### src/rtl/core_pkg.sv
// Shared LSU types: FSM states, RV32I load/store funct3 codes and request legality helpers.
package core_pkg;

  localparam int unsigned XLEN = 32;
  localparam int unsigned BE_W = XLEN / 8;

  typedef enum logic [1:0] {
    IDLE = 2'd0,
    ARB  = 2'd1,
    XFER = 2'd2,
    DONE = 2'd3
  } lsu_state_e;

  localparam logic [2:0] F3_LB  = 3'b000;
  localparam logic [2:0] F3_LH  = 3'b001;
  localparam logic [2:0] F3_LW  = 3'b010;
  localparam logic [2:0] F3_LBU = 3'b100;
  localparam logic [2:0] F3_LHU = 3'b101;
  localparam logic [2:0] F3_SB  = 3'b000;
  localparam logic [2:0] F3_SH  = 3'b001;
  localparam logic [2:0] F3_SW  = 3'b010;

  // Store-side bus payload produced by the lane aligner.
  typedef struct packed {
    logic [BE_W-1:0] be;
    logic [XLEN-1:0] wdata;
  } lsu_st_lane_t;

  function automatic logic f3_legal(input logic we, input logic [2:0] f3);
    if (we) begin
      return (f3 == F3_SB) || (f3 == F3_SH) || (f3 == F3_SW);
    end
    return (f3 == F3_LB) || (f3 == F3_LH) || (f3 == F3_LW) ||
           (f3 == F3_LBU) || (f3 == F3_LHU);
  endfunction

  // funct3[1:0] encodes access size: 00 byte, 01 half, 10 word.
  function automatic logic addr_aligned(input logic [2:0] f3, input logic [1:0] off);
    case (f3[1:0])
      2'b01:   return ~off[0];
      2'b10:   return (off == 2'b00);
      default: return 1'b1;
    endcase
  endfunction

endpackage

### src/rtl/lsu_align.sv
// Combinational lane logic: store byte enables / replicated write data, and load lane
// selection with sign or zero extension.
module lsu_align
  import core_pkg::*;
(
  input  logic [2:0]      st_funct3_i,
  input  logic [1:0]      st_off_i,
  input  logic [XLEN-1:0] st_wdata_i,
  output lsu_st_lane_t    st_lane_c_o,
  input  logic [2:0]      ld_funct3_i,
  input  logic [1:0]      ld_off_i,
  input  logic [XLEN-1:0] ld_rdata_i,
  output logic [XLEN-1:0] ld_data_c_o
);

  logic [XLEN-1:0] ld_lane;

  // Byte enables shift with the offset; data is replicated so every lane carries it.
  always_comb begin : st_lane_gen
    st_lane_c_o = '0;
    case (st_funct3_i[1:0])
      2'b00: begin
        st_lane_c_o.be    = 4'b0001 << st_off_i;
        st_lane_c_o.wdata = {4{st_wdata_i[7:0]}};
      end
      2'b01: begin
        st_lane_c_o.be    = 4'b0011 << st_off_i;
        st_lane_c_o.wdata = {2{st_wdata_i[15:0]}};
      end
      default: begin
        st_lane_c_o.be    = 4'b1111;
        st_lane_c_o.wdata = st_wdata_i;
      end
    endcase
  end

  assign ld_lane = ld_rdata_i >> {ld_off_i, 3'b000};

  always_comb begin : ld_extend
    ld_data_c_o = ld_lane;
    case (ld_funct3_i)
      F3_LB:   ld_data_c_o = {{24{ld_lane[7]}}, ld_lane[7:0]};
      F3_LH:   ld_data_c_o = {{16{ld_lane[15]}}, ld_lane[15:0]};
      F3_LBU:  ld_data_c_o = {24'd0, ld_lane[7:0]};
      F3_LHU:  ld_data_c_o = {16'd0, ld_lane[15:0]};
      default: ld_data_c_o = ld_lane;
    endcase
  end

endmodule

### src/rtl/lsu_dmem_if.sv
// Load/store unit: arbitrates for the shared data bus, performs one aligned transfer per
// core memory op, stalls the core meanwhile and returns extended load data.
module lsu_dmem_if
  import core_pkg::*;
#(
  parameter int unsigned TIMEOUT_CYCLES = 255,
  parameter int unsigned ADDR_W         = 32
) (
  input  logic              clk,
  input  logic              rst_n,
  input  logic              lsu_req,
  input  logic              lsu_we,
  input  logic [2:0]        lsu_funct3,
  input  logic [ADDR_W-1:0] lsu_addr,
  input  logic [XLEN-1:0]   lsu_wdata,
  output logic [XLEN-1:0]   lsu_rdata,
  output logic              lsu_stall,
  output logic              lsu_done,
  output logic              lsu_err,
  output logic              bus_req,
  input  logic              bus_gnt,
  output logic [ADDR_W-1:0] bus_addr,
  output logic              bus_we,
  output logic [BE_W-1:0]   bus_be,
  output logic [XLEN-1:0]   bus_wdata,
  input  logic [XLEN-1:0]   bus_rdata,
  input  logic              bus_ack
);

  localparam int unsigned CNT_W   = (TIMEOUT_CYCLES < 2) ? 1 : $clog2(TIMEOUT_CYCLES + 1);
  localparam int unsigned TO_LAST = (TIMEOUT_CYCLES == 0) ? 0 : TIMEOUT_CYCLES - 1;
  localparam logic        TO_EN   = (TIMEOUT_CYCLES != 0);

  lsu_state_e        state_q, state_d;
  logic [CNT_W-1:0]  cnt_q, cnt_d;
  logic              bus_req_q, bus_req_d;
  logic              bus_we_q, bus_we_d;
  logic [BE_W-1:0]   bus_be_q, bus_be_d;
  logic [ADDR_W-1:0] bus_addr_q, bus_addr_d;
  logic [XLEN-1:0]   bus_wdata_q, bus_wdata_d;
  logic [2:0]        f3_q, f3_d;
  logic [1:0]        off_q, off_d;
  logic [XLEN-1:0]   lsu_rdata_q, lsu_rdata_d;
  logic              lsu_done_q, lsu_done_d;
  logic              lsu_err_q, lsu_err_d;

  lsu_st_lane_t      st_lane;
  logic [XLEN-1:0]   ld_data;
  logic              req_ok;
  logic              to_hit;

  lsu_align u_align (
    .st_funct3_i (lsu_funct3),
    .st_off_i    (lsu_addr[1:0]),
    .st_wdata_i  (lsu_wdata),
    .st_lane_c_o (st_lane),
    .ld_funct3_i (f3_q),
    .ld_off_i    (off_q),
    .ld_rdata_i  (bus_rdata),
    .ld_data_c_o (ld_data)
  );

  assign req_ok = f3_legal(lsu_we, lsu_funct3) && addr_aligned(lsu_funct3, lsu_addr[1:0]);
  assign to_hit = TO_EN && (cnt_q == CNT_W'(TO_LAST));

  // Next-state, bus payload latch and completion pulses.
  always_comb begin : fsm_next
    state_d     = state_q;
    bus_req_d   = bus_req_q;
    bus_we_d    = bus_we_q;
    bus_be_d    = bus_be_q;
    bus_addr_d  = bus_addr_q;
    bus_wdata_d = bus_wdata_q;
    f3_d        = f3_q;
    off_d       = off_q;
    lsu_rdata_d = lsu_rdata_q;
    lsu_done_d  = 1'b0;
    lsu_err_d   = 1'b0;

    case (state_q)
      IDLE: begin
        if (lsu_req) begin
          if (!req_ok) begin
            state_d    = DONE;
            lsu_done_d = 1'b1;
            lsu_err_d  = 1'b1;
          end else begin
            state_d     = ARB;
            bus_req_d   = 1'b1;
            bus_we_d    = lsu_we;
            bus_be_d    = st_lane.be;
            bus_wdata_d = st_lane.wdata;
            bus_addr_d  = {lsu_addr[ADDR_W-1:2], 2'b00};
            f3_d        = lsu_funct3;
            off_d       = lsu_addr[1:0];
          end
        end
      end
      ARB: begin
        // A grant on the final budget cycle still wins over the timeout.
        if (bus_gnt) begin
          state_d = XFER;
        end else if (to_hit) begin
          state_d    = DONE;
          bus_req_d  = 1'b0;
          bus_we_d   = 1'b0;
          bus_be_d   = '0;
          lsu_done_d = 1'b1;
          lsu_err_d  = 1'b1;
        end
      end
      XFER: begin
        if (bus_ack || to_hit) begin
          state_d    = DONE;
          bus_req_d  = 1'b0;
          bus_we_d   = 1'b0;
          bus_be_d   = '0;
          lsu_done_d = 1'b1;
          lsu_err_d  = ~bus_ack;
          if (bus_ack && !bus_we_q) begin
            lsu_rdata_d = ld_data;
          end
        end
      end
      DONE: begin
        state_d = IDLE;
      end
      default: begin
        state_d = IDLE;
      end
    endcase

    cnt_d = (state_d != state_q) ? '0 : cnt_q + CNT_W'(1);
  end

  always_ff @(posedge clk or negedge rst_n) begin : fsm_regs
    if (!rst_n) begin
      state_q     <= IDLE;
      cnt_q       <= '0;
      bus_req_q   <= 1'b0;
      bus_we_q    <= 1'b0;
      bus_be_q    <= '0;
      bus_addr_q  <= '0;
      bus_wdata_q <= '0;
      f3_q        <= '0;
      off_q       <= '0;
      lsu_rdata_q <= '0;
      lsu_done_q  <= 1'b0;
      lsu_err_q   <= 1'b0;
    end else begin
      state_q     <= state_d;
      cnt_q       <= cnt_d;
      bus_req_q   <= bus_req_d;
      bus_we_q    <= bus_we_d;
      bus_be_q    <= bus_be_d;
      bus_addr_q  <= bus_addr_d;
      bus_wdata_q <= bus_wdata_d;
      f3_q        <= f3_d;
      off_q       <= off_d;
      lsu_rdata_q <= lsu_rdata_d;
      lsu_done_q  <= lsu_done_d;
      lsu_err_q   <= lsu_err_d;
    end
  end

  assign lsu_stall = (lsu_req && (state_q == IDLE)) || (state_q == ARB) || (state_q == XFER);

  assign bus_req   = bus_req_q;
  assign bus_we    = bus_we_q;
  assign bus_be    = bus_be_q;
  assign bus_addr  = bus_addr_q;
  assign bus_wdata = bus_wdata_q;
  assign lsu_rdata = lsu_rdata_q;
  assign lsu_done  = lsu_done_q;
  assign lsu_err   = lsu_err_q;

endmodule
### config.mk
export PLATFORM = asap7
export DESIGN_NAME = lsu_dmem_if
export DESIGN_NICKNAME = d
export VERILOG_FILES = /design/src/rtl/core_pkg.sv /design/src/rtl/lsu_align.sv /design/src/rtl/lsu_dmem_if.sv
export SDC_FILE = /design/constraint.sdc
export NUM_CORES = 1
export LEC_CHECK = 0
export BUFFER_PORTS_ARGS = -buffer_cell BUFx2_ASAP7_75t_R
export CAP_MARGIN = 15
export CELL_PAD_IN_SITES_DETAIL_PLACEMENT = 0
export CELL_PAD_IN_SITES_GLOBAL_PLACEMENT = 1
export CORE_MARGIN = 1
export CORE_UTILIZATION = 42
export CORNER = BC
export DETAILED_ROUTE_END_ITERATION = 7
export PLACE_DENSITY = 0.8
export SLEW_MARGIN = 20
export SYNTH_ARGS = -nofsm -noshare
export SYNTH_HDL_FRONTEND = slang
export SYNTH_SLANG_ARGS = --single-unit
### constraint.sdc
# times in ps, capacitances in fF
create_clock -name clk -period 236 [get_ports clk]
set_input_delay 23.6 -clock clk [delete_from_list [all_inputs] [get_ports clk]]
set_output_delay 23.6 -clock clk [all_outputs]
set_load 5 [all_outputs]
==> results.py <==
metrics = {
    "timing": {
        "setup_viol": 0,
        "relSlewSlack_pct": 48.3,
        "hold_violations": 0,
        "worstMarginPinSlew_ps": 166,
        "fin_tns_setup_ps": 0,
        "maxSlewViolCount": 0,
        "holdWs_ps": 2.31,
        "fin_crit_sh_pct": 89.8,
        "fmax_mhz": 4720,
        "fin_crit_ps": 212,
        "rsz0062_at_grt": "false",
        "clock_skew_ps": 4.79,
    },
    "layout": {
        "final_nets": 1244,
        "drive_above_1_share_pct": 45.2,
        "area_growth_pct": 41.8,
        "antenna_cells": 0,
        "finalCoreUtilization_pct": 60.9,
    },
    "worst_setup_path": {
        "crit_start": "off_q[0]",
        "critical_path_class": "flop to flop",
        "reg2reg_from": "off_q[0]",
        "required_ps": 281,
        "ff2ff_setup_slack_ps": 24,
        "cp_max_fo": 17,
        "cp-start-kind": "flop",
        "r2r_cells": 4,
        "r2r-end": "lsu_rdata[27]",
        "crit_path_end_kind": "flop",
        "crit_end": "lsu_rdata[27]",
        "worstPathArrival_ps": 256,
    },
    "drt": {
        "wl_per_cell_um": 1.84,
        "route.m4.wl_um": 238,
        "detail_route.wirelength.m2_um": 852,
        "drt_iter0_markers": 184,
        "m3_length_um": 1120,
        "drcViolationCount": 0,
        "avgViaCountPerCell": 6.22,
        "ant_nets": 0,
        "drt_pass1_iterations": 4,
        "vias": 7836,
        "routed_wl_um": 2320,
    },
    "global_routing": {
        "gr-total-overflow": 0,
        "grt_max_degree": 84,
        "grt_pass1_wl_um": 3640,
        "first_global_vias": 7465,
        "grtUsageTotal_pct": 9.94,
    },
    "power": {
        "power_switching_uw": 1990,
        "internal-power_uw": 2840,
        "switching_share_pct": 41.2,
        "power.density_nw_per_um2": 36900,
        "power_frac_clock_pct": 19.9,
        "total_power_uw": 4830,
        "peakVddDrop_mv": 9.59,
        "p_seq_share_pct": 31.1,
        "p_leak_uw": 0.0664,
        "p_comb_share_pct": 49.0,
    },
    "floorplanning": {
        "io_pins": 210,
        "dieWidth_um": 16.8,
        "die_y_um": 16.8,
        "core.rowCount": 54,
        "dieArea_um2": 283,
        "coreArea_um2": 215,
        "start_util_pct": 42.9,
    },
    "cts": {
        "cts_tree": "built",
        "clock_tree.buffer_depth": 2,
        "cts_sinks": 117,
        "root_buffer": "BUFx4",
        "cts_max_level": 4,
        "clkTransAtPathRegs_ps": 12,
        "clock_latency_ps": 62,
        "cts_buffers": 17,
        "ctsResizeCount": 0,
    },
    "worst_hold_path": {
        "min_path_type": "input port to flop",
    },
    "yosys": {
        "synthTopCellsByArea": "DFFASRHQNx1 (48%), AO21x1 (7.5%), NAND2x1 (6.1%)",
        "yosys-top-cells-count": "INVx1 (121), DFFASRHQNx1 (117), AO21x1 (79)",
        "synth_seq_area_share_pct": 48.1,
        "async_reset_ff_share_pct": 100,
        "syn_area_um2": 92.2,
        "syn_area_per_cell_um2": 0.138,
        "yosysMostFrequentCell": "INVx1",
        "yosysTopAreaCell": "DFFASRHQNx1",
        "yosys_warnings": 1,
        "synthFlopType": "DFFASRHQNx1",
        "netlist_instances": 668,
        "synth_top_area_share_pct": 48.1,
        "ys_types": 34,
        "synth-seq-cells": 117,
    },
    "outcome": {
        "outcome": "completed",
    },
    "place": {
        "routabilityCongestion": 0.560,
        "port_buffers": 207,
        "dp_hpwl_um": 1640,
    },
    "run": {
        "maxCapViolCount": 0,
    },
}
-- critical path, stage by stage (launching register included) --
cell and delay, ps:
DFFASRHQNx1 66, OA211x2 44, OA21x2 18, OA31x2 39, AOI22x1 19
-- power by group through the flow --
stage          sequential (uW)  clock, uW  combinational [uW]
2_1_floorplan             1480          0                1760
3_3_place_gp              1510          0                2300
3_5_place_dp              1510          0                2300
4_1_cts                   1500        970                2370
5_1_grt                   1520       1000                2460
6_report                  1500        962                2370
-- metrics by stage --
| step | worst slack, ps | instance area, um^2 | instances |
|---|---|---|---|
| floorplan | 30.8 | 97.4 | 785 |
| global placement | 32.7 | 114 | 1070 |
| detailed placement | 30.9 | 114 | 1070 |
| CTS | 26.4 | 130 | 1255 |
| global route | 17.7 | 131 | 1260 |
| finish | 24.2 | 131 | 1260 |
-- cells by family (layout without fill, tap and decap cells) --
| family | count (synthesis) | count (layout) | synth area share, % |
|---|---|---|---|
| xor gates and xnor gates | 4 | 4 | 0.695 |
| other | 2 | 119 | 0.0948 |
| and+or+nand+nor | 166 | 166 | 16.1 |
| buffers and inverters | 169 | 536 | 10.0 |
| AOI/OAI and AO/OA | 210 | 210 | 25.0 |
| DFF | 117 | 117 | 48.1 |
-- worst min-delay path by stage --
stage,start,depth (start not counted),slack (ps),endpoint
2_1_floorplan,rst_n,0,7,bus_addr[10]
3_3_place_gp,lsu_rdata[8],1,38,lsu_rdata[8]
3_5_place_dp,lsu_rdata[8],1,38,lsu_rdata[8]
4_1_cts,lsu_wdata[20],5,0.1,bus_wdata[20]
5_1_grt,lsu_funct3[2],4,0.08,f3_q[2]
6_report,lsu_wdata[15],5,2,bus_wdata[15]
-- routing by layer --
layer	GRT usage (%)	up-vias	part of all wire (%)
M3	19.8	467	48
M7	0	-	0
M1	-	3013	-
M2	21.2	4232	37
M4	4.56	124	10
M6	0	0	0
M5	3.17	0	4.5
-- cells in the final DEF (no fill, tap or decap), types with 2 or more instances in the layout --
cell,instances
AND2x2,24
AND3x1,44
AO21x1,79
AO22x1,7
AOI21x1,25
AOI22x1,25
BUFx10,16
BUFx12,7
BUFx2,365
BUFx3,13
BUFx6f,5
DFFASRHQNx1,117
INVx1,121
INVx3,2
INVx4,4
INVx5,2
NAND2x1,63
NAND2x2,2
NOR2x1,8
OA211x2,37
OA21x2,22
OAI21x1,8
OAI22x1,4
OR2x2,14
OR3x1,5
OR4x1,2
TIEHIx1,117
TIELOx1,2
XOR2x2,3
-- area by class of cell --
cell class	instances	area [um^2]
tie	119	5.21
clock inverter	7	0.627
sequential	117	44.4
multi-input combinational	380	38.6
fill	1171	84.1
tap	108	3.15
inverter	122	5.37
timing repair buffer	382	28.4
clock buffer	25	5.07
-- registers in the layout, indices dropped and copies added (netlist names) --
name and flops:
bus_wdata 32, lsu_done 1, lsu_err 1, cnt_q 8
state_q 2, bus_be 4, f3_q 3, off_q 2
bus_we 1, lsu_rdata 32, bus_req 1, bus_addr 30
-- what timing repair did --
item / CTS / global route
endpoints found under the hold margin: 218 / 5
setup buffers: 0 / 0
hold buffers: 153 / 5
Note: power is estimated with default switching activity, not from simulation.
